Note: the PDK is modified. The flow below ran on IHP SG13G2 with a modified .lib file, in which the cells' delays, pin capacitances and power were randomly rescaled. The results are therefore not those of the original IHP SG13G2. The other PDK files (.lef, .gds, wire RC) are unchanged.

`src/rtl/player_motion.sv`:
```
// Player sprite motion: queues move commands and applies one per frame tick, with wall clamping.
// Define PLAYER_WRAP_EN to wrap the sprite to the opposite wall instead of clamping it.
module player_motion #(
  parameter int STEP       = 8,
  parameter int FIFO_DEPTH = 4,
  parameter int X_MIN      = 330,
  parameter int X_MAX      = 1210,
  parameter int Y_MIN      = 220,
  parameter int Y_MAX      = 620
) (
  input  logic        i_clk,
  input  logic        i_rst,
  input  logic        i_frame_tick,
  input  logic        i_cmd_valid,
  input  logic [2:0]  i_cmd,
  output logic        o_cmd_ready,
  output logic [11:0] o_player_x,
  output logic [11:0] o_player_y,
  output logic        o_pos_upd,
  output logic        o_tick_miss,
  output logic [4:0]  o_fifo_count,
  output logic [1:0]  o_dbg_state
);

  // Handshake: a command transfers on a rising edge where i_cmd_valid && o_cmd_ready;
  // the source holds i_cmd stable while valid is high and ready is low.

  localparam int PW = $clog2(FIFO_DEPTH);
  localparam logic signed [12:0] L_XMIN = 13'(X_MIN);
  localparam logic signed [12:0] L_XMAX = 13'(X_MAX);
  localparam logic signed [12:0] L_YMIN = 13'(Y_MIN);
  localparam logic signed [12:0] L_YMAX = 13'(Y_MAX);
  localparam logic signed [12:0] L_STEP = 13'(STEP);
  localparam logic [11:0] HOME_X = 12'd770;
  localparam logic [11:0] HOME_Y = 12'd420;

  typedef enum logic [1:0] {S_IDLE = 2'd0, S_FETCH = 2'd1, S_APPLY = 2'd2} state_t;

  state_t      r_state, w_next;
  logic [2:0]  r_mem [FIFO_DEPTH];
  logic [PW-1:0] r_wr_ptr, r_rd_ptr;
  logic [4:0]  r_count;
  logic [2:0]  r_cmd;
  logic [11:0] r_x, r_y;
  logic        r_pos_upd, r_tick_miss;

  logic        w_push, w_pop;
  logic signed [12:0] w_cx, w_cy, w_nx, w_ny, w_fx, w_fy;

  assign o_cmd_ready  = (r_count != 5'(FIFO_DEPTH));
  assign w_push       = i_cmd_valid && o_cmd_ready;
  assign w_pop        = (r_state == S_FETCH);
  assign o_player_x   = r_x;
  assign o_player_y   = r_y;
  assign o_pos_upd    = r_pos_upd;
  assign o_tick_miss  = r_tick_miss;
  assign o_fifo_count = r_count;
  assign o_dbg_state  = r_state;

  always_comb begin
    w_next = r_state;
    case (r_state)
      S_IDLE:  if (i_frame_tick && r_count != 5'd0) w_next = S_FETCH;
      S_FETCH: w_next = S_APPLY;
      S_APPLY: w_next = S_IDLE;
      default: w_next = S_IDLE;
    endcase
  end

  assign w_cx = signed'({1'b0, r_x});
  assign w_cy = signed'({1'b0, r_y});

  always_comb begin
    w_nx = w_cx;
    w_ny = w_cy;
    case (r_cmd)
      3'd1: w_ny = w_cy - L_STEP;
      3'd2: w_ny = w_cy + L_STEP;
      3'd3: w_nx = w_cx - L_STEP;
      3'd4: w_nx = w_cx + L_STEP;
      3'd5: begin
        w_nx = signed'({1'b0, HOME_X});
        w_ny = signed'({1'b0, HOME_Y});
      end
      default: ;
    endcase
`ifdef PLAYER_WRAP_EN
    if (w_nx > L_XMAX)      w_fx = L_XMIN;
    else if (w_nx < L_XMIN) w_fx = L_XMAX;
    else                    w_fx = w_nx;
    if (w_ny > L_YMAX)      w_fy = L_YMIN;
    else if (w_ny < L_YMIN) w_fy = L_YMAX;
    else                    w_fy = w_ny;
`else
    if (w_nx > L_XMAX)      w_fx = L_XMAX;
    else if (w_nx < L_XMIN) w_fx = L_XMIN;
    else                    w_fx = w_nx;
    if (w_ny > L_YMAX)      w_fy = L_YMAX;
    else if (w_ny < L_YMIN) w_fy = L_YMIN;
    else                    w_fy = w_ny;
`endif
  end

  // Storage needs no reset; only the pointers and count define occupancy.
  always_ff @(posedge i_clk) begin
    if (!i_rst && w_push) r_mem[r_wr_ptr] <= i_cmd;
  end

  always_ff @(posedge i_clk) begin
    if (i_rst) begin
      r_state     <= S_IDLE;
      r_wr_ptr    <= '0;
      r_rd_ptr    <= '0;
      r_count     <= 5'd0;
      r_cmd       <= 3'd0;
      r_x         <= HOME_X;
      r_y         <= HOME_Y;
      r_pos_upd   <= 1'b0;
      r_tick_miss <= 1'b0;
    end else begin
      r_state     <= w_next;
      r_tick_miss <= i_frame_tick && (r_state != S_IDLE);
      r_pos_upd   <= 1'b0;
      if (w_push) r_wr_ptr <= r_wr_ptr + 1'b1;
      if (w_pop) begin
        r_cmd    <= r_mem[r_rd_ptr];
        r_rd_ptr <= r_rd_ptr + 1'b1;
      end
      r_count <= r_count + 5'(w_push) - 5'(w_pop);
      if (r_state == S_APPLY) begin
        r_x       <= w_fx[11:0];
        r_y       <= w_fy[11:0];
        r_pos_upd <= (w_fx[11:0] != r_x) || (w_fy[11:0] != r_y);
      end
    end
  end

endmodule

```
`config.mk`:
```
export PLATFORM = ihp-sg13g2
export DESIGN_NAME = player_motion
export DESIGN_NICKNAME = d
export VERILOG_FILES = /design/src/rtl/player_motion.sv
export SDC_FILE = /design/constraint.sdc
export NUM_CORES = 1
export LEC_CHECK = 0
export BUFFER_PORTS_ARGS = -buffer_cell sg13g2_buf_2
export CELL_PAD_IN_SITES_DETAIL_PLACEMENT = 0
export CELL_PAD_IN_SITES_GLOBAL_PLACEMENT = 1
export CORE_MARGIN = 25
export CORE_UTILIZATION = 35
export CTS_CLUSTER_SIZE = 6
export DETAILED_ROUTE_END_ITERATION = 12
export LIB_FILES = /design/modified/sg13g2_stdcell_typ_1p20V_25C.lib
export MAX_ROUTING_LAYER = Metal4
export PLACE_DENSITY_LB_ADDON = 0.3
export SLEW_MARGIN = 10
export SYNTH_ARGS = -nofsm -noshare
export SYNTH_HDL_FRONTEND = slang
export SYNTH_SLANG_ARGS = --single-unit
```
`constraint.sdc`:
```
create_clock -name i_clk -period 3.75 [get_ports i_clk]
set_clock_uncertainty 0.15 [all_clocks]
set_input_delay 0.5625 -clock i_clk [delete_from_list [all_inputs] [get_ports i_clk]]
set_output_delay 0.5625 -clock i_clk [all_outputs]
set_load 0.01 [all_outputs]
```
`ihp-sg13g2_excerpts/config.mk`:
```
# Excerpt of ihp-sg13g2/config.mk
# A value set with ?= is a default, which the design's own settings replace.
export DONT_USE_CELLS += \
sg13g2_lgcp_1 \
sg13g2_sighold \
sg13g2_slgcp_1 \
sg13g2_dfrbp_2
export MIN_ROUTING_LAYER    ?= Metal2
export MAX_ROUTING_LAYER    ?= Metal5
```
`ihp-sg13g2_excerpts/tech.lef`:
```
# Excerpt of ihp-sg13g2/lef/sg13g2_tech.lef
LAYER Metal1
  TYPE ROUTING ;
  DIRECTION HORIZONTAL ;
  PITCH 0.42 ;
  WIDTH 0.16 ;
END Metal1
LAYER Metal2
  TYPE ROUTING ;
  DIRECTION VERTICAL ;
  PITCH 0.48 ;
  WIDTH 0.20 ;
END Metal2
LAYER Metal3
  TYPE ROUTING ;
  DIRECTION HORIZONTAL ;
  PITCH 0.42 ;
  WIDTH 0.20 ;
END Metal3
LAYER Metal4
  TYPE ROUTING ;
  DIRECTION VERTICAL ;
  PITCH 0.48 ;
  WIDTH 0.20 ;
END Metal4
LAYER Metal5
  TYPE ROUTING ;
  DIRECTION HORIZONTAL ;
  PITCH 0.42 ;
  WIDTH 0.20 ;
END Metal5
# Excerpt of ihp-sg13g2/lef/sg13g2_stdcell.lef
SITE CoreSite
  CLASS CORE ;
  SIZE 0.48 BY 3.78 ;
END CoreSite
```
`ihp-sg13g2_excerpts/setRC.tcl`:
```
# Excerpt of ihp-sg13g2/setRC.tcl
# Resistance in kohm and capacitance in pF, per um of wire. Final timing uses extracted values instead.
set_layer_rc -layer Metal2 -resistance 2.53519E-03 -capacitance 1.69121E-04
set_layer_rc -layer Metal3 -resistance 1.54329E-03 -capacitance 1.82832E-04
set_layer_rc -layer Metal4 -resistance 6.31424E-04 -capacitance 1.66454E-04
set_layer_rc -layer Metal5 -resistance 6.84051E-04 -capacitance 8.57431E-05
set_wire_rc -signal -resistance 2.07259E-03 -capacitance 1.73072E-04
set_wire_rc -clock -resistance 2.48603E-03 -capacitance 1.44812E-04
```
`ihp-sg13g2_excerpts/modified/cells.lib`:
```
/* Modified .lib (not the original IHP SG13G2 values) */
/* An excerpt, not the whole library; the values are the modified ones that the flow read. Cells:
   for some kinds of gate, the type with the most total area after synthesis (run 1). It also covers
   part of the worst setup path after synthesis (run 1). Delay tables are given for some arcs of
   that path, cut to the rows and columns near its slews and loads. Where several tables fit an
   arc's edges, the slowest sets its delay; tables that set no delay on this path are left out.
   Further tables are examples, with their first few index points only. Other cells, attributes and
   tables are omitted. */
/* /design/modified/sg13g2_stdcell_typ_1p20V_25C.lib (modified) */
library (sg13g2_stdcell_typ_1p20V_25C) {
  delay_model : table_lookup;
  capacitive_load_unit (1,pf);
  leakage_power_unit : "1pW";
  time_unit : "1ns";
  voltage_unit : "1V";
  nom_voltage : 1.2;
  power_lut_template (POWER_7x7ds1) {
    variable_1 : input_transition_time;
    variable_2 : total_output_net_capacitance;
  }
  lu_table_template (TIMING_DELAY_7x7ds1) {
    variable_1 : input_net_transition;
    variable_2 : total_output_net_capacitance;
  }
  power_lut_template (passive_POWER_7x1ds1) {
    variable_1 : input_transition_time;
  }
  cell (sg13g2_a21oi_1) {
    area : 9.072;
    cell_leakage_power : 160.268;
    pin (Y) {
      direction : "output";
      function : "!((A1*A2)+B1)";
      timing () {
        related_pin : "A1";
        timing_sense : negative_unate;
        timing_type : combinational;
        cell_fall (TIMING_DELAY_7x7ds1) {
          index_1 ("0.0186, 0.0966, 0.174");
          index_2 ("0.001, 0.0234");
          values ( \
            "0.0375128, 0.127563", \
            "0.065201, 0.167473", \
            "0.082523, 0.202574" \
          );
        }
      }
      internal_power () {
        related_pin : "B1";
        rise_power (POWER_7x7ds1) {
          index_1 ("0.0186, 0.0966, 0.174");
          index_2 ("0.001, 0.0234");
          values ( \
            "0.00416703, 0.00499845", \
            "0.00405658, 0.00453602", \
            "0.00434273, 0.00439378" \
          );
        }
      }
    }
    pin (A1) {
      direction : "input";
      capacitance : 0.00274267;
      rise_capacitance : 0.00271719;
      fall_capacitance : 0.00276815;
    }
    pin (A2) {
      direction : "input";
      capacitance : 0.00277504;
      rise_capacitance : 0.0028172;
      fall_capacitance : 0.00273288;
    }
    pin (B1) {
      direction : "input";
      capacitance : 0.00261924;
      rise_capacitance : 0.00268341;
      fall_capacitance : 0.00255509;
    }
  }
  cell (sg13g2_and2_1) {
    area : 9.072;
    cell_leakage_power : 294.485;
    pin (X) {
      direction : "output";
      function : "(A*B)";
    }
    pin (A) {
      direction : "input";
      capacitance : 0.00277139;
      rise_capacitance : 0.00277336;
      fall_capacitance : 0.00276941;
    }
    pin (B) {
      direction : "input";
      capacitance : 0.00276437;
      rise_capacitance : 0.00282256;
      fall_capacitance : 0.00270619;
    }
  }
  cell (sg13g2_and4_1) {
    area : 14.5152;
    pin (X) {
      direction : "output";
      function : "(A*B*C*D)";
      timing () {
        related_pin : "C";
        timing_sense : positive_unate;
        timing_type : combinational;
        cell_rise (TIMING_DELAY_7x7ds1) {
          index_1 ("0.0186, 0.0966, 0.174");
          index_2 ("0.001, 0.0234");
          values ( \
            "0.154672, 0.249537", \
            "0.186943, 0.282137", \
            "0.21154, 0.308043" \
          );
        }
      }
    }
    pin (A) {
      direction : "input";
      capacitance : 0.00258305;
      rise_capacitance : 0.00256848;
      fall_capacitance : 0.00259762;
    }
    pin (B) {
      direction : "input";
      capacitance : 0.00272041;
      rise_capacitance : 0.00275798;
      fall_capacitance : 0.00268283;
    }
    pin (C) {
      direction : "input";
      capacitance : 0.0027154;
      rise_capacitance : 0.00276312;
      fall_capacitance : 0.00266768;
    }
    pin (D) {
      direction : "input";
      capacitance : 0.00272407;
      rise_capacitance : 0.00278208;
      fall_capacitance : 0.00266605;
    }
  }
  cell (sg13g2_buf_1) {
    area : 7.2576;
    cell_leakage_power : 222.84;
    pin (X) {
      direction : "output";
      function : "A";
    }
    pin (A) {
      direction : "input";
      capacitance : 0.00221812;
      rise_capacitance : 0.00224688;
      fall_capacitance : 0.00218937;
    }
  }
  cell (sg13g2_buf_2) {
    area : 9.072;
    pin (X) {
      direction : "output";
      function : "A";
      timing () {
        related_pin : "A";
        timing_sense : positive_unate;
        timing_type : combinational;
        cell_rise (TIMING_DELAY_7x7ds1) {
          index_1 ("0.0186, 0.0966, 0.174");
          index_2 ("0.001, 0.0468, 0.078");
          values ( \
            "0.0560683, 0.126202, 0.169967", \
            "0.0935084, 0.164723, 0.20844", \
            "0.117733, 0.190429, 0.234213" \
          );
        }
      }
    }
    pin (A) {
      direction : "input";
      capacitance : 0.00256687;
      rise_capacitance : 0.00260974;
      fall_capacitance : 0.00252401;
    }
  }
  cell (sg13g2_dfrbpq_1) {
    area : 48.9888;
    cell_leakage_power : 1317.13;
    pin (Q) {
      direction : "output";
      function : "IQ";
      timing () {
        related_pin : "CLK";
        timing_sense : non_unate;
        timing_type : rising_edge;
        cell_rise (TIMING_DELAY_7x7ds1) {
          index_1 ("0.0186, 0.0966");
          index_2 ("0.001, 0.0234, 0.039");
          values ( \
            "0.254789, 0.361136, 0.431741", \
            "0.316029, 0.423314, 0.494108" \
          );
        }
      }
    }
    pin (CLK) {
      direction : "input";
      capacitance : 0.0025758;
      rise_capacitance : 0.0027615;
      fall_capacitance : 0.00235916;
      internal_power () {
        rise_power (passive_POWER_7x1ds1) {
          index_1 ("0.0186, 0.0966, 0.174");
          values ( \
            "0.0141399, 0.0136454, 0.0136792" \
          );
        }
      }
    }
    pin (D) {
      direction : "input";
      capacitance : 0.00132025;
      rise_capacitance : 0.00131086;
      fall_capacitance : 0.00132964;
    }
    pin (RESET_B) {
      direction : "input";
      capacitance : 0.00473059;
      rise_capacitance : 0.00473983;
      fall_capacitance : 0.00472289;
    }
    ff (IQ,IQN) {
      clear : "RESET_B'";
      clocked_on : "CLK";
      next_state : "D";
    }
  }
  cell (sg13g2_inv_1) {
    area : 5.4432;
    cell_leakage_power : 97.655;
    pin (Y) {
      direction : "output";
      function : "!(A)";
      timing () {
        related_pin : "A";
        timing_sense : negative_unate;
        timing_type : combinational;
        cell_rise (TIMING_DELAY_7x7ds1) {
          index_1 ("0.0186, 0.0966");
          index_2 ("0.001, 0.0234, 0.039");
          values ( \
            "0.0259115, 0.10697, 0.161453", \
            "0.0501901, 0.160498, 0.217151" \
          );
        }
      }
    }
    pin (A) {
      direction : "input";
      capacitance : 0.00364166;
      rise_capacitance : 0.00370738;
      fall_capacitance : 0.00357595;
    }
  }
  cell (sg13g2_mux2_1) {
    area : 18.144;
    cell_leakage_power : 502.532;
    pin (X) {
      direction : "output";
      function : "(!S*A0)+(S*A1)";
      timing () {
        related_pin : "S";
        timing_sense : negative_unate;
        timing_type : combinational;
        when : "(A0 * !A1)";
        cell_fall (TIMING_DELAY_7x7ds1) {
          index_1 ("0.0186, 0.0966, 0.174");
          index_2 ("0.001, 0.0234");
          values ( \
            "0.151082, 0.223106", \
            "0.187471, 0.259417", \
            "0.21066, 0.282477" \
          );
        }
      }
    }
    pin (A0) {
      direction : "input";
      capacitance : 0.00330885;
      rise_capacitance : 0.00335938;
      fall_capacitance : 0.00325832;
    }
    pin (A1) {
      direction : "input";
      capacitance : 0.00343269;
      rise_capacitance : 0.00348301;
      fall_capacitance : 0.00338236;
    }
    pin (S) {
      direction : "input";
      capacitance : 0.00600987;
      rise_capacitance : 0.00606494;
      fall_capacitance : 0.0059548;
    }
  }
  cell (sg13g2_nand2_1) {
    area : 7.2576;
    cell_leakage_power : 119.431;
    pin (Y) {
      direction : "output";
      function : "!(A*B)";
    }
    pin (A) {
      direction : "input";
      capacitance : 0.0034054;
      rise_capacitance : 0.00345462;
      fall_capacitance : 0.00335618;
    }
    pin (B) {
      direction : "input";
      capacitance : 0.00351418;
      rise_capacitance : 0.00365332;
      fall_capacitance : 0.00337504;
    }
  }
  cell (sg13g2_nand4_1) {
    area : 10.8864;
    pin (Y) {
      direction : "output";
      function : "!(A*B*C*D)";
      timing () {
        related_pin : "D";
        timing_sense : negative_unate;
        timing_type : combinational;
        cell_fall (TIMING_DELAY_7x7ds1) {
          index_1 ("0.0186, 0.0966, 0.174");
          index_2 ("0.001, 0.0234");
          values ( \
            "0.0821267, 0.258281", \
            "0.107706, 0.287085", \
            "0.125235, 0.310302" \
          );
        }
      }
    }
    pin (A) {
      direction : "input";
      capacitance : 0.00338782;
      rise_capacitance : 0.00342491;
      fall_capacitance : 0.0033507;
    }
    pin (B) {
      direction : "input";
      capacitance : 0.0035522;
      rise_capacitance : 0.00366624;
      fall_capacitance : 0.00343815;
    }
    pin (C) {
      direction : "input";
      capacitance : 0.0035743;
      rise_capacitance : 0.00370334;
      fall_capacitance : 0.00344527;
    }
    pin (D) {
      direction : "input";
      capacitance : 0.00353922;
      rise_capacitance : 0.0036831;
      fall_capacitance : 0.00339536;
    }
  }
  cell (sg13g2_nor2_1) {
    area : 7.2576;
    cell_leakage_power : 205.65;
    pin (Y) {
      direction : "output";
      function : "!(A+B)";
      internal_power () {
        related_pin : "B";
        rise_power (POWER_7x7ds1) {
          index_1 ("0.0186, 0.0966");
          index_2 ("0.001, 0.0234, 0.039");
          values ( \
            "0.00300584, 0.00356805, 0.00357143", \
            "0.00289359, 0.00322721, 0.00327501" \
          );
        }
      }
    }
    pin (A) {
      direction : "input";
      capacitance : 0.00319271;
      rise_capacitance : 0.00316279;
      fall_capacitance : 0.00322264;
    }
    pin (B) {
      direction : "input";
      capacitance : 0.00306501;
      rise_capacitance : 0.00314241;
      fall_capacitance : 0.00298761;
    }
  }
  cell (sg13g2_nor4_2) {
    area : 21.7728;
    pin (Y) {
      direction : "output";
      function : "!(A+B+C+D)";
      timing () {
        related_pin : "D";
        timing_sense : negative_unate;
        timing_type : combinational;
        cell_rise (TIMING_DELAY_7x7ds1) {
          index_1 ("0.0966, 0.174");
          index_2 ("0.001, 0.0468");
          values ( \
            "0.0804796, 0.339944", \
            "0.0971013, 0.365337" \
          );
        }
      }
    }
    pin (A) {
      direction : "input";
      capacitance : 0.00604682;
      rise_capacitance : 0.00597697;
      fall_capacitance : 0.00611667;
    }
    pin (B) {
      direction : "input";
      capacitance : 0.00600302;
      rise_capacitance : 0.0059848;
      fall_capacitance : 0.00602122;
    }
    pin (C) {
      direction : "input";
      capacitance : 0.00595566;
      rise_capacitance : 0.00598516;
      fall_capacitance : 0.00592617;
    }
    pin (D) {
      direction : "input";
      capacitance : 0.00581067;
      rise_capacitance : 0.00600461;
      fall_capacitance : 0.00561672;
    }
  }
  cell (sg13g2_o21ai_1) {
    area : 9.072;
    cell_leakage_power : 207.69;
    pin (Y) {
      direction : "output";
      function : "!((A1+A2)*B1)";
      timing () {
        related_pin : "A1";
        timing_sense : negative_unate;
        timing_type : combinational;
        cell_rise (TIMING_DELAY_7x7ds1) {
          index_1 ("0.0186, 0.0966");
          index_2 ("0.001, 0.0234");
          values ( \
            "0.0634994, 0.212446", \
            "0.0905809, 0.24323" \
          );
        }
      }
    }
    pin (A1) {
      direction : "input";
      capacitance : 0.00343898;
      rise_capacitance : 0.00353346;
      fall_capacitance : 0.0033445;
    }
    pin (A2) {
      direction : "input";
      capacitance : 0.00340741;
      rise_capacitance : 0.00359809;
      fall_capacitance : 0.00321673;
    }
    pin (B1) {
      direction : "input";
      capacitance : 0.00327382;
      rise_capacitance : 0.00336561;
      fall_capacitance : 0.00318203;
    }
  }
  cell (sg13g2_or3_1) {
    area : 12.7008;
    cell_leakage_power : 260.915;
    pin (X) {
      direction : "output";
      function : "(A+B+C)";
      timing () {
        related_pin : "A";
        timing_sense : positive_unate;
        timing_type : combinational;
        cell_rise (TIMING_DELAY_7x7ds1) {
          index_1 ("0.0186, 0.0966");
          index_2 ("0.001, 0.0234, 0.039");
          values ( \
            "0.0664931, 0.136163, 0.181184", \
            "0.108605, 0.178681, 0.223661" \
          );
        }
      }
    }
    pin (A) {
      direction : "input";
      capacitance : 0.00282771;
      rise_capacitance : 0.00283924;
      fall_capacitance : 0.00281619;
    }
    pin (B) {
      direction : "input";
      capacitance : 0.00275512;
      rise_capacitance : 0.00279517;
      fall_capacitance : 0.00271506;
    }
    pin (C) {
      direction : "input";
      capacitance : 0.00261936;
      rise_capacitance : 0.00272434;
      fall_capacitance : 0.00251439;
    }
  }
  cell (sg13g2_tiehi) {
    area : 7.2576;
    cell_leakage_power : 98.1317;
    pin (L_HI) {
      direction : "output";
      function : "1";
    }
  }
  cell (sg13g2_xnor2_1) {
    area : 14.5152;
    cell_leakage_power : 301.889;
    pin (Y) {
      direction : "output";
      function : "!(A^B)";
      timing () {
        related_pin : "B";
        timing_sense : non_unate;
        timing_type : combinational;
        cell_rise (TIMING_DELAY_7x7ds1) {
          index_1 ("0.0186, 0.0966");
          index_2 ("0.001, 0.0234");
          values ( \
            "0.0608106, 0.232471", \
            "0.0973164, 0.278928" \
          );
        }
      }
    }
    pin (A) {
      direction : "input";
      capacitance : 0.00505961;
      rise_capacitance : 0.00508948;
      fall_capacitance : 0.00502974;
    }
    pin (B) {
      direction : "input";
      capacitance : 0.00457948;
      rise_capacitance : 0.00459865;
      fall_capacitance : 0.00456031;
    }
  }
}
```
# results with the modified .lib
# Yosys cells after proc, flatten, opt, wreduce, memory -nomap -nowiden
# Memories as Yosys holds them, arrays and structs flattened. A register that Yosys moved wholly into a read port is not among the register bits.
# Index checks and enable logic that the tools add are counted.
# word_totals
regBits,37
mem_bits_rw,12
inputBits,7
output_inout_bits,34
word_cells,53
mem_count,1
# mem_list
name,words,width,rd,rd_clocked_by_memory_dff,write_ports,line,source
r_mem,4,3,1,1,1,40,logic [2:0] r_mem [FIFO_DEPTH];
# classes
addsub,8
n_lt_le_gt_ge,4
eq_ne,11
n_mux,10
bitwise_logic,1
n_reduce_logical,10
# op_table
op,n
13-bit case mux with 3 select lines,2
12-bit 2-to-1 mux,4
12-bit by 4-bit adder with 13-bit output (second input constant),2
12-bit by 4-bit subtractor with 13-bit output (second input constant),2
12-bit inequality test,2
13-bit by 11-bit greater-than comparator with 1-bit output (second input constant),1
13-bit by 12-bit greater-than comparator with 1-bit output (second input constant),1
13-bit by 10-bit < comparator with 1-bit output (second input constant),1
13-bit by 9-bit < comparator with 1-bit output (second input constant),1
3-bit by 2-bit == test with 1-bit output (second input constant),2
3-bit == test (second input constant),2
5-bit by 1-bit adder with 5-bit output,1
5-bit by 3-bit inequality test with 1-bit output (second input constant),1
5-bit nonzero test,1
5-bit by 1-bit subtractor with 5-bit output,1
2-bit by 1-bit adder with 2-bit output (second input constant),2
1-bit logical AND,4
2-bit case mux with 2 select lines,1
3-bit by 1-bit == test with 1-bit output (second input constant),1
2-bit by 1-bit == test with 1-bit output (second input constant),1
2-bit == test (second input constant),1
2-bit zero test,1
1-bit 2-to-1 mux,2
2-bit 2-to-1 mux,1
6 further kinds,6

# Longest topological paths before layout
# Gate-level depths: netlist (run 1).
# depth
ltp_word,7
mapped_depth,15
depth_no_buf,11

# Worst setup path after synthesis (run 1)
# Ideal clock, no wire load.
# synth_path
kind,flip-flop to flip-flop
startpoint,"reg r_y[4], in the netlist o_player_y[4]"
endpoint,"reg r_pos_upd, in the netlist o_pos_upd"
setup_time_ns,0.201
arrival_ns,1.956
required_ns,3.399
path_slack_ns,1.443
stages_incl_launch_ff,13
synth_period_minus_slack_ns,2.307
cell_sequence,dfrbpq_1 > buf_2 > nand4_1 > nor4_1 > mux2_1 > o21ai_1 > and2_1 > a21oi_1 > xnor2_1 > and4_1 > nand4_1 > nor4_2 > a21oi_1
# synth_between
elab_chain_cells,7
elab_cells_between_ends,9
# synth_rtl
element,line,source
start: declaration,44,"logic [11:0] r_x, r_y;"
start signal: assignment,132,r_y <= w_fy[11:0];
12-bit by 4-bit adder with 13-bit output or 12-bit by 4-bit subtractor with 13-bit output (tied branches),"78, 77",
13-bit case mux with 3 select lines,76,case (r_cmd)
13-bit by 9-bit < comparator with 1-bit output,99,else if (w_ny < L_YMIN) w_fy = L_YMIN;
12-bit 2-to-1 mux,99,
12-bit 2-to-1 mux,98,if (w_ny > L_YMAX) w_fy = L_YMAX;
12-bit inequality test (*),133,r_pos_upd <= (w_fx[11:0] != r_x) || (w_fy[11:0] != r_y);
1-bit logical OR (*),133,
end signal: assignment,133,
end: declaration,45,"logic r_pos_upd, r_tick_miss;"
# Every way passes the cells marked *; elsewhere a longest branch is shown, timed or not.
# A chain may end at the register's enable or synchronous reset.

# Worst setup path in the final report (run 1)
# layout_path
startpoint,"reg r_cmd[0], read port of r_mem"
endpoint,"reg r_pos_upd, in the netlist o_pos_upd"
# layout_between
elab_chain_cells,7
elab_cells_between_ends,18
# layout_rtl
element,line,source
start: declaration,43,logic [2:0] r_cmd;
"3-bit == test, or another cell as far along",76,
13-bit case mux with 3 select lines,76,
13-bit by 10-bit < comparator with 1-bit output or 13-bit by 9-bit < comparator with 1-bit output (tied branches),"96, 99",
"12-bit 2-to-1 mux, on equally long branches","96, 99",
"12-bit 2-to-1 mux, on equally long branches","95, 98",
12-bit inequality test,133,
1-bit logical OR (*),133,
# Marks and branches as above.

# The excerpt's cells in the synthesized netlist (run 1)
# synth_cell_usage
lib_cell,n,area_um2
dfrbpq_1,49,2400.5
nor2_1,65,471.7
a21oi_1,46,417.3
mux2_1,20,362.9
o21ai_1,34,308.4
nand2_1,42,304.8
buf_1,27,196.0
xnor2_1,13,188.7
buf_2,17,154.2
and2_1,16,145.2
or3_1,9,114.3
nand4_1,10,108.9
inv_1,18,98.0
nor4_2,4,87.1
and4_1,2,29.0
tiehi,1,7.3
other types (23),178,2138.7
all cells,551,7532.9

# Slew, load and delay along the worst setup path after synthesis (run 1)
# Ideal clock, no wire load.
# synth_launch
kind,flip-flop to flip-flop
launch_clk_at_ns,0.0000
# synth_arcs
lib_cell,arc,edges,input_transition_ns,fanout,load_pF,arc_delay_ns,t_out_ns
dfrbpq_1,CLK -> Q,rise -> rise,0.0000,4,0.0223,0.3412,0.3412
buf_2,A -> X,rise -> rise,0.1614,10,0.0320,0.1628,0.5040
nand4_1,B -> Y,rise -> fall,0.0784,2,0.0060,0.1304,0.6344
nor4_1,D -> Y,fall -> rise,0.1067,1,0.0061,0.1484,0.7828
mux2_1,S -> X,rise -> fall,0.1585,1,0.0033,0.2135,0.9964
o21ai_1,A1 -> Y,fall -> rise,0.0415,3,0.0095,0.1282,1.1245
and2_1,A -> X,rise -> rise,0.1245,4,0.0111,0.1570,1.2816
a21oi_1,A1 -> Y,rise -> fall,0.0688,2,0.0073,0.0828,1.3644
xnor2_1,B -> Y,fall -> rise,0.0926,1,0.0028,0.1097,1.4741
and4_1,C -> X,rise -> rise,0.0841,1,0.0037,0.1932,1.6672
nand4_1,D -> Y,rise -> fall,0.0481,1,0.0056,0.1284,1.7956
nor4_2,D -> Y,fall -> rise,0.1058,1,0.0028,0.0928,1.8884
a21oi_1,A2 -> Y,rise -> fall,0.0889,1,0.0013,0.0676,1.9560
# synth_path_end
arrival_ns,1.9560
required_ns,3.3993
path_slack_ns,1.4433

# results with the modified .lib
==> results of run 1 <==
power breakdown:
part	switching (W)	internal (W)	total [W]
Sequential	0.0000502	0.00103	0.00109
Clock	0.000132	0.000218	0.000351
Combinational	0.000189	0.000219	0.000408
Yosys cell counts, types with 5 or more instances:
master    count
a21o_1       10
a221oi_1     12
buf_1        27
nor2_1       65
nand4_1      10
buf_2        17
nor3_2        5
nor4_1       19
buf_8         6
nand2b_1     19
buf_4         6
or3_1         9
or2_1        12
dfrbpq_1     49
mux2_1       20
nor3_1       17
inv_1        18
a21oi_1      46
and3_1        6
and2_1       16
nor2b_1      13
or4_1         7
o21ai_1      34
nand2_1      42
nand3_1      14
nand3b_1      5
xnor2_1      13
a22oi_1      12
state kept, by name, indices dropped and copies added, names as in the netlist:
| register | flops |
|---|---|
| r_cmd | 3 |
| o_tick_miss | 1 |
| r_rd_ptr | 2 |
| o_dbg_state | 2 |
| o_player_x | 11 |
| r_mem | 12 |
| o_pos_upd | 1 |
| o_player_y | 10 |
| r_wr_ptr | 2 |
| o_fifo_count | 5 |
cell type report:
type,instances,area share (%)
Inverter,19,1.277
Clock buffer,16,3.347
Tie cell,52,4.579
Multi-Input combinational cell,425,53.81
Timing Repair Buffer,80,7.860
Sequential cell,49,29.13
cells in the final DEF, fill, tap and decap left out, types with 12 or more instances in the layout:
master    count
buf_2        44
nor2_1       65
nand2b_1     19
nand2_1      42
or2_1        12
tiehi        49
a22oi_1      12
a21oi_1      46
nor2b_1      13
and2_1       16
mux2_1       20
a221oi_1     12
dfrbpq_1     49
xnor2_1      13
nand3_1      14
o21ai_1      34
nor4_1       19
buf_1        43
nor3_1       17
inv_1        18
through the flow:
step	power, W	setup slack, ns	instance area, um^2	cells
after floorplan	0.001428	1.443	7896	601
after global placement	0.001498	0.7527	7965	625
after detailed placement	0.001502	0.7646	7965	625
after CTS	0.001856	0.7369	8241	641
after global routing	0.001920	0.5050	8241	641
final	0.001844	0.7406	8241	641
cells by family after synthesis:
group           Yosys count  synth area share (%)
compound gates          114                 15.36
simple gates            270                 33.62
buf+inv                  75                 9.081
other cells               2                0.1927
mux                      24                 6.600
xor+xnor                 17                 3.276
flops                    49                 31.87
worst max path at each step:
stage	start	to	slack, ns	depth (start not counted)
after global routing	r_cmd[0]	o_pos_upd	0.51	13
after CTS	r_cmd[0]	o_pos_upd	0.74	13
after detailed placement	r_cmd[0]	o_pos_upd	0.76	13
final	r_cmd[0]	o_pos_upd	0.74	13
after floorplan	o_player_y[4]	o_pos_upd	1.44	12
after global placement	r_cmd[0]	o_pos_upd	0.75	13
metal layers:
layer	vias up	wire length (um)
Metal5	-	0
Metal4	0	899
Metal3	129	7157
Metal2	1857	8638
Metal1	2087	-
==> impl_metrics.tcl, run 1 <==
set metrics [dict create \
    synth.area.top_cells "dfrbpq_1 32%, nor2_1 6.3%, a21oi_1 5.5%, mux2_1 4.8%, o21ai_1 4.1%" \
    postSynthCellCount 551 \
    r2r_cells 13 \
    cts_resized 0 \
    regArea_um2 2400 \
    postSynthAreaPerCell_um2 13.67 \
    gp_congestion 0.6244 \
    nets 643 \
    multi_input_area_um2 4434 \
    vdd_ir_drop_max_uv 2532 \
    drc 0 \
    syn_area_um2 7533 \
    grtUsagemetal4_pct 0.3986 \
    period_minus_slack_ns 3.009 \
    grt_pass1_vias 4171 \
    power.density_nw_per_um2 223.8 \
    fillCellCount 1373 \
    cp_num_buf_inv 2 \
    slew_viol_final 0 \
    dr.pass1.iters 5 \
    end_kind "flip-flop" \
    grt_use_total_pct 8.186 \
    cts.path.max_buffers 2 \
    leakage_nw 1427 \
    initial_core_util_pct 35.94 \
    core_area_um2 20960 \
    drv_cap 0 \
    grt_first_pass_wirelength_um 26880 \
    holdPathStages 1 \
    utilization_pct 39.32 \
    busiest_layer "Metal2" \
    cts_buffers 9 \
    placementRows 38 \
    area_growth_pct 9.393 \
    clk_latency_ns 0.18 \
    ff2ff_setup_slack_ns 0.74 \
    htree_levels 3 \
    slowest_stage "dfrbpq_1" \
    ys.flop_type "dfrbpq_1" \
    min_from "o_player_y[0]" \
    r2r-start "r_cmd[0]" \
    holdWs_ns 0.2951 \
    io_buffers 37 \
    yosysTopAreaCell "dfrbpq_1" \
    drive_gt1_share_pct 10.76 \
    cts_hold_buf 0 \
    num_vias 4073 \
    critPathTopFamily "simple AND/OR/NAND/NOR gates" \
    fin_crit_sh_pct 80.25 \
    grt_use_metal3_pct 8.856 \
    yosysUniqueCellTypes 39 \
    cts_sinks 49 \
    dp_hpwl_um 13650 \
    tightest_slew_ns 0.4358 \
    setup-violations-final 0 \
    cts_setup_buffers 0 \
    yosys_warnings 1 \
    ctsRootBufferMaster "buf_8" \
    finalSetupTns_ns 0 \
    fmax_mhz 332.3 \
    critPathMaxFanout 8 \
    synth_top_area_share_pct 31.87 \
    setup.worst_path.class "flip-flop to flip-flop" \
    drt_iter0_drc 307 \
    antenna_left 0 \
    synth_seq_cells 49 \
    holdPathEnd "o_player_y[0]" \
    antenna_found_initial 0 \
    die_x_um 196.7 \
    status "finished clean" \
    slowest_delay_ns 0.40 \
    path_cells "buf_1 -> nand3b_1 -> or4_1 -> mux2_2 -> nor4_2 -> a22oi_1 -> a22oi_1 -> buf_1 -> nor2b_2 -> xnor2_1 -> nand4_1 -> nor4_2 -> a21oi_1" \
    wirelength_um 16700 \
    hold_violations 0 \
    io_pins 41 \
    setup.worst_path.start_class "flip-flop" \
    die_area_um2 38690 \
    n_antenna_cell 0 \
    cts.clk_slew.worst_paths_ns 0.03 \
    r2r_end "o_pos_upd" \
    yosysSeqAreaShare_pct 31.87 \
    vias_per_cell 6.354 \
    routedWlPerCell_um 26.05 \
    metal2_usage_pct 15.11 \
    grt_max_degree 9 \
    cp.arrival_ns 2.84 \
    drv_fanout 0 \
    n_tap_cell 0 \
    cts_tree "built" \
    overflow 0 \
    cp.required_ns 3.58 \
    maxSlewHeadroom_pct 82.62 \
    grt_setup_unrepaired "no" \
    die_h_um 196.7 \
    min_path_type "flip-flop to flip-flop" \
]
No activity file was read; power rests on OpenSTA's default activity.
==> run 2: changes to the inputs <==
--- a/config.mk
+++ b/config.mk
@@ -5,6 +5,7 @@
 export SDC_FILE = /design/constraint.sdc
 export NUM_CORES = 1
 export LEC_CHECK = 0
+export ABC_AREA = 1
 export BUFFER_PORTS_ARGS = -buffer_cell sg13g2_buf_2
 export CELL_PAD_IN_SITES_DETAIL_PLACEMENT = 0
 export CELL_PAD_IN_SITES_GLOBAL_PLACEMENT = 1
==> constraint.sdc (replaced) <==
create_clock -name i_clk -period 3.1 [get_ports i_clk]
set_clock_uncertainty 0.15 [all_clocks]
set_input_delay 0.465 -clock i_clk [delete_from_list [all_inputs] [get_ports i_clk]]
set_output_delay 0.465 -clock i_clk [all_outputs]
set_load 0.01 [all_outputs]
# results with the modified .lib
==> impl_metrics.tcl, run 2 <==
set metrics [dict create \
    synth_most_common_cell "nor2_1" \
    cp.required_ns 2.94 \
    setup.worst_path.class "flip-flop to flip-flop" \
    grt_pass1_vias 3871 \
    ys.flop_type "dfrbpq_1" \
    ctsRootBufferMaster "buf_8" \
    cts_buffers 9 \
    yosysSeqAreaShare_pct 34.49 \
    setup-violations-final 0 \
    slowest_delay_ns 0.40 \
    grt_use_total_pct 7.565 \
    min_path_type "flip-flop to flip-flop" \
    initial_core_util_pct 36.49 \
    synthTopCellsByCount "115 x nor2_1, 72 x inv_1, 63 x nand2_1" \
    cp-startpoint "r_cmd[1]" \
    status "finished clean" \
    cts_sinks 49 \
    path_cells "inv_2 -> nor3_2 -> buf_2 -> nand2_2 -> a21oi_2 -> a21oi_2 -> nand2b_1 -> nand3_1 -> nand3_1 -> nand3_1 -> nand2_1 -> nand2b_1 -> nand2_2 -> nor2_2 -> nor2_1 -> nor2_1 -> nor2_1 -> nor2_1 -> nand2_1 -> nor3_2 -> a21oi_2" \
    leakage_nw 1244 \
    drv_cap 0 \
    r2r-start "r_cmd[1]" \
    drive_gt1_share_pct 20.18 \
    n_tap_cell 0 \
    cp.arrival_ns 2.62 \
    final_area_um2 7876 \
    setup.worst_path.start_class "flip-flop" \
    tightest_slew_ns 0.2881 \
    slowest_stage "dfrbpq_1" \
    wirelength_um 14430 \
    nets 686 \
    routedWlPerCell_um 21.10 \
    antenna_found_initial 0 \
    cts.path.max_buffers 2 \
    grt_first_pass_wirelength_um 23400 \
    die_h_um 191.0 \
    yosys_warnings 1 \
    largest_reg_flops 12 \
    pre_cts_ws_ns 0.2612 \
    synth.area.top_cells "dfrbpq_1 34%, nor2_1 12%, nand2_1 6.6%, a21oi_1 6.0%, o21ai_1 5.9%" \
    clk_latency_ns 0.17 \
    fmax_mhz 359.4 \
    dp_hpwl_um 11810 \
    holdWs_ns 0.2851 \
    r2r_end "o_pos_upd" \
    yosysUniqueCellTypes 31 \
    yosysTopAreaCell "dfrbpq_1" \
    end_kind "flip-flop" \
    n_antenna_cell 0 \
    cts_hold_buf 0 \
    htree_levels 3 \
    syn_area_um2 6960 \
    synth_seq_cells 49 \
    r2r_cells 21 \
    die_x_um 191.0 \
    power.density_nw_per_um2 374.7 \
    slew_viol_final 0 \
    ff2ff_setup_slack_ns 0.32 \
    num_vias 3758 \
    hold_violations 0 \
    crit_top_cell "nor2_1" \
    vdd_ir_drop_max_uv 3415 \
    postSynthAreaPerCell_um2 11.90 \
    grt_max_degree 9 \
    mostFrequentLayoutCells "115 x nor2_1, 72 x inv_1, 63 x nand2_1" \
    critPathTopFamily "simple AND/OR/NAND/NOR gates" \
    setup_ws_ns 0.3177 \
    antenna_left 0 \
    overflow 0 \
    crit_path_end "o_pos_upd" \
    dr.pass1.iters 4 \
    io_buffers 37 \
    synth_top_area_share_pct 34.49 \
    cts.clk_slew.worst_paths_ns 0.03 \
    drt_iter0_drc 122 \
    placementRows 36 \
    crit_cells 21 \
    io_pins 41 \
    area_growth_pct 13.16 \
    top_register "r_mem" \
    gp_congestion 0.6385 \
    vias_per_cell 5.494 \
    finalSetupTns_ns 0 \
    fin_crit_sh_pct 89.75 \
    cts_tree "built" \
    cp_num_buf_inv 2 \
    drv_fanout 0 \
    final_common_cell "nor2_1" \
    drc 0 \
    total_power_w 0.002951 \
    maxSlewHeadroom_pct 88.51 \
    die_area_um2 36490 \
    postSynthCellCount 585 \
    place_area_um2 7599 \
    grt_setup_unrepaired "no" \
    critPathMaxFanout 7 \
    period_minus_slack_ns 2.782 \
    core_area_um2 19070 \
]
## run 2: area by class of cell
class                   count  area (um^2)
fillers                  1299        11200
clock buffers              16        275.8
inverters                  85        504.4
repair buffers             52        448.2
flip-flops and latches     49         2400
multi-input cells         430         3870
tie cells                  52        377.4
## run 2: tightest hold or removal path, stage by stage, from the launching register on
cell and delay (ns):
dfrbpq_1 0.29, nand2_1 0.05, o21ai_1 0.04
## run 2: how the worst min path moves through the flow
stage | startpoint | to | slack (ns) | depth (start not counted)
global route | i_rst | o_tick_miss | 0.31 | 2
global placement | r_mem[1][0] | r_mem[1][0] | 0.27 | 2
finish | r_mem[1][2] | r_mem[1][2] | 0.29 | 2
detailed placement | r_mem[3][0] | r_mem[3][0] | 0.27 | 2
floorplan | r_mem[0][0] | r_mem[0][0] | 0.25 | 2
CTS | r_mem[1][2] | r_mem[1][2] | 0.29 | 2
## run 2: power by group
part / internal, W / total (W) / switching [W]
Combinational: 0.000522 / 0.00113 / 0.000610
Sequential: 0.00131 / 0.00139 / 0.0000783
Clock: 0.000264 / 0.000427 / 0.000161
Total: 0.00210 / 0.00295 / 0.000850
## run 2: logic make-up after synthesis
| logic type | share of synthesized area (%) |
|---|---|
| buf+inv | 9.698 |
| flops | 34.49 |
| compound gates | 15.82 |
| other cells | 0.2086 |
| simple gates | 38.95 |
| xor+xnor | 0.8342 |
## run 2: metrics by stage
stage          std cells  utilization [%]
2_1_floorplan        635                -
3_3_place_gp         668            39.84
3_5_place_dp         668            39.84
4_1_cts              684            41.29
5_1_grt              684            41.30
6_report             684            41.30
## run 2: timing repair
item,4_1_cts,5_1_grt
setup endpoints to repair,0,1
resized for setup,0,1
setup buffers,0,0
## run 2: per-layer routing
metal   track usage, %  wire (um)
Metal2           13.16       7596
Metal3           9.094       6639
Metal4               0        195
Metal5               -          0
==> run 3: changes to the inputs <==
--- a/config.mk
+++ b/config.mk
@@ -9,7 +9,6 @@
 export BUFFER_PORTS_ARGS = -buffer_cell sg13g2_buf_2
 export CELL_PAD_IN_SITES_DETAIL_PLACEMENT = 0
 export CELL_PAD_IN_SITES_GLOBAL_PLACEMENT = 1
-export CORE_MARGIN = 25
 export CORE_UTILIZATION = 35
 export CTS_CLUSTER_SIZE = 6
 export DETAILED_ROUTE_END_ITERATION = 12
# results with the modified .lib
==> impl_metrics.tcl, run 3 (synthesized netlist as in run 2, its figures left out) <==
set metrics [dict create \
    die_h_um 176.0 \
    placementRows 36 \
    die_x_um 176.0 \
    cts.clk_slew.worst_paths_ns 0.03 \
    setup-violations-final 0 \
    r2r_cells 20 \
    tightest_slew_ns 0.3015 \
    path_cells "inv_2 -> nor3_2 -> buf_1 -> nand2_2 -> a21oi_2 -> a21oi_2 -> nand2b_1 -> nand3_1 -> nand3_1 -> nand3_1 -> nand2_1 -> nor2_2 -> nor2b_2 -> nand2b_2 -> nor3_1 -> nor2_1 -> nor2_2 -> nand2_2 -> nor3_2 -> a21oi_2" \
    internal_power_w 0.002099 \
    cp.required_ns 2.94 \
    slowest_delay_ns 0.41 \
    power_frac_comb_pct 38.1 \
    wirelength_um 13890 \
    fin_crit_sh_pct 90.96 \
    holdPathEnd "r_mem[3][2]" \
    drive_gt1_share_pct 20.03 \
    ctsRootBufferMaster "buf_8" \
    final_common_cell "nor2_1" \
    grt_pass1_vias 3819 \
    vias_per_cell 5.491 \
    htree_levels 3 \
    power.density_nw_per_um2 373.1 \
    grt_use_total_pct 8.590 \
    ff2ff_setup_slack_ns 0.28 \
    r2r-start "r_cmd[1]" \
    dr_wl_metal4_um 221 \
    finalSetupTns_ns 0 \
    area_growth_pct 13.14 \
    gp_congestion 0.6277 \
    largest_reg_flops 12 \
    routed-wl-metal3_um 6078 \
    cts_resized 0 \
    cp_num_buf_inv 2 \
    holdPathStages 2 \
    status "finished clean" \
    total_power_w 0.002938 \
    core_area_um2 19140 \
    num_vias 3756 \
    drv_cap 0 \
    slowest_stage "dfrbpq_1" \
    drt_iter0_drc 154 \
    fmax_mhz 354.6 \
    pre_cts_ws_ns 0.2842 \
    setup.worst_path.class "flip-flop to flip-flop" \
    wl_metal2_um 7586 \
    dr.max_layer_used "Metal4" \
    die_area_um2 30980 \
    routedWlPerCell_um 20.30 \
    setup_ws_ns 0.2801 \
    overflow 0 \
    cts_sinks 49 \
    cp.arrival_ns 2.66 \
    clk_latency_ns 0.17 \
    top_register "r_mem" \
    antenna_found_initial 0 \
    hold_violations 0 \
    critPathTopFamily "simple AND/OR/NAND/NOR gates" \
    pwr-share-seq_pct 47.4 \
    vdd_ir_drop_max_uv 3291 \
    r2r_end "o_pos_upd" \
    n_antenna_cell 0 \
    mostFrequentLayoutCells "115 x nor2_1, 72 x inv_1, 63 x nand2_1" \
    min_path_type "flip-flop to flip-flop" \
    io_pins 41 \
    grt_first_pass_wirelength_um 22700 \
    io_buffers 37 \
    critPathMaxFanout 8 \
    drc 0 \
    fillCellCount 1291 \
    holdWs_ns 0.2806 \
    nets 686 \
    cts_tree "built" \
    swShare_pct 28.49 \
    cts_hold_buf 0 \
    initial_core_util_pct 36.37 \
    cts_setup_buffers 0 \
    grt_max_degree 9 \
    setup.worst_path.start_class "flip-flop" \
    period_minus_slack_ns 2.820 \
    cts_buffers 9 \
    leakage_nw 1257 \
    cts.path.max_buffers 2 \
    grt_setup_unrepaired "no" \
    antenna_left 0 \
    dr.pass1.iters 4 \
    p_sw_w 0.0008371 \
    p_clk_share_pct 14.5 \
    maxSlewHeadroom_pct 87.98 \
    drv_fanout 0 \
    end_kind "flip-flop" \
    dp_hpwl_um 11390 \
    slew_viol_final 0 \
    n_tap_cell 0 \
    min_from "r_mem[3][2]" \
]
-- run 3: cell count changes in the layout (fill, tap and decap cells not counted) --
cell   delta
buf_1     +1
buf_2     -1
-- run 3: cell type report --
type                       instances  area [um^2]  share of cell area, %
timing repair buffer              52        446.3                  5.668
sequential                        49         2400                  30.48
inverter                          85        504.4                  6.406
tie                               52        377.4                  4.793
multi-input combinational        430         3870                  49.15
clock buffer                      16        275.8                  3.502
-- run 3: metal layers --
metal,up-vias,global-route usage (%)
Metal5,-,-
Metal4,0,0
Metal3,40,9.892
Metal2,1665,15.49
Metal1,2051,-
-- run 3: worst reg2reg max path, delay by kind of cell, from the launching register on --
kind / cells / stage delay [ns]
buf+inv: 2 / 0.32
flops: 1 / 0.41
compound gates: 3 / 0.26
simple gates: 15 / 1.48
-- run 3: power groups by stage --
stage | clock (W) | combinational [W] | sequential, W
after CTS | 0.000438 | 0.00112 | 0.00139
after floorplan | 0 | 0.000914 | 0.00139
after global placement | 0 | 0.00111 | 0.00140
final | 0.000427 | 0.00112 | 0.00139
after global routing | 0.000460 | 0.00124 | 0.00141
after detailed placement | 0 | 0.00112 | 0.00140
-- run 3: through the flow --
| step | std cells | cell area (um^2) | util, % |
|---|---|---|---|
| after global placement | 668 | 7599 | 39.70 |
| after floorplan | 635 | 7323 | - |
| final | 684 | 7875 | 41.15 |
| after global routing | 684 | 7875 | 41.15 |
| after detailed placement | 668 | 7599 | 39.70 |
| after CTS | 684 | 7875 | 41.15 |
-- run 3: how the worst max path moves through the flow --
stage	slack (ns)	end	from	cells after the start
6_report	0.28	o_pos_upd	r_cmd[1]	20
5_1_grt	0.01	o_pos_upd	r_cmd[1]	21
4_1_cts	0.27	o_pos_upd	r_cmd[1]	20
3_5_place_dp	0.28	o_pos_upd	r_cmd[1]	20
3_3_place_gp	0.34	o_pos_upd	r_cmd[1]	20
2_1_floorplan	0.77	o_pos_upd	r_cmd[2]	23
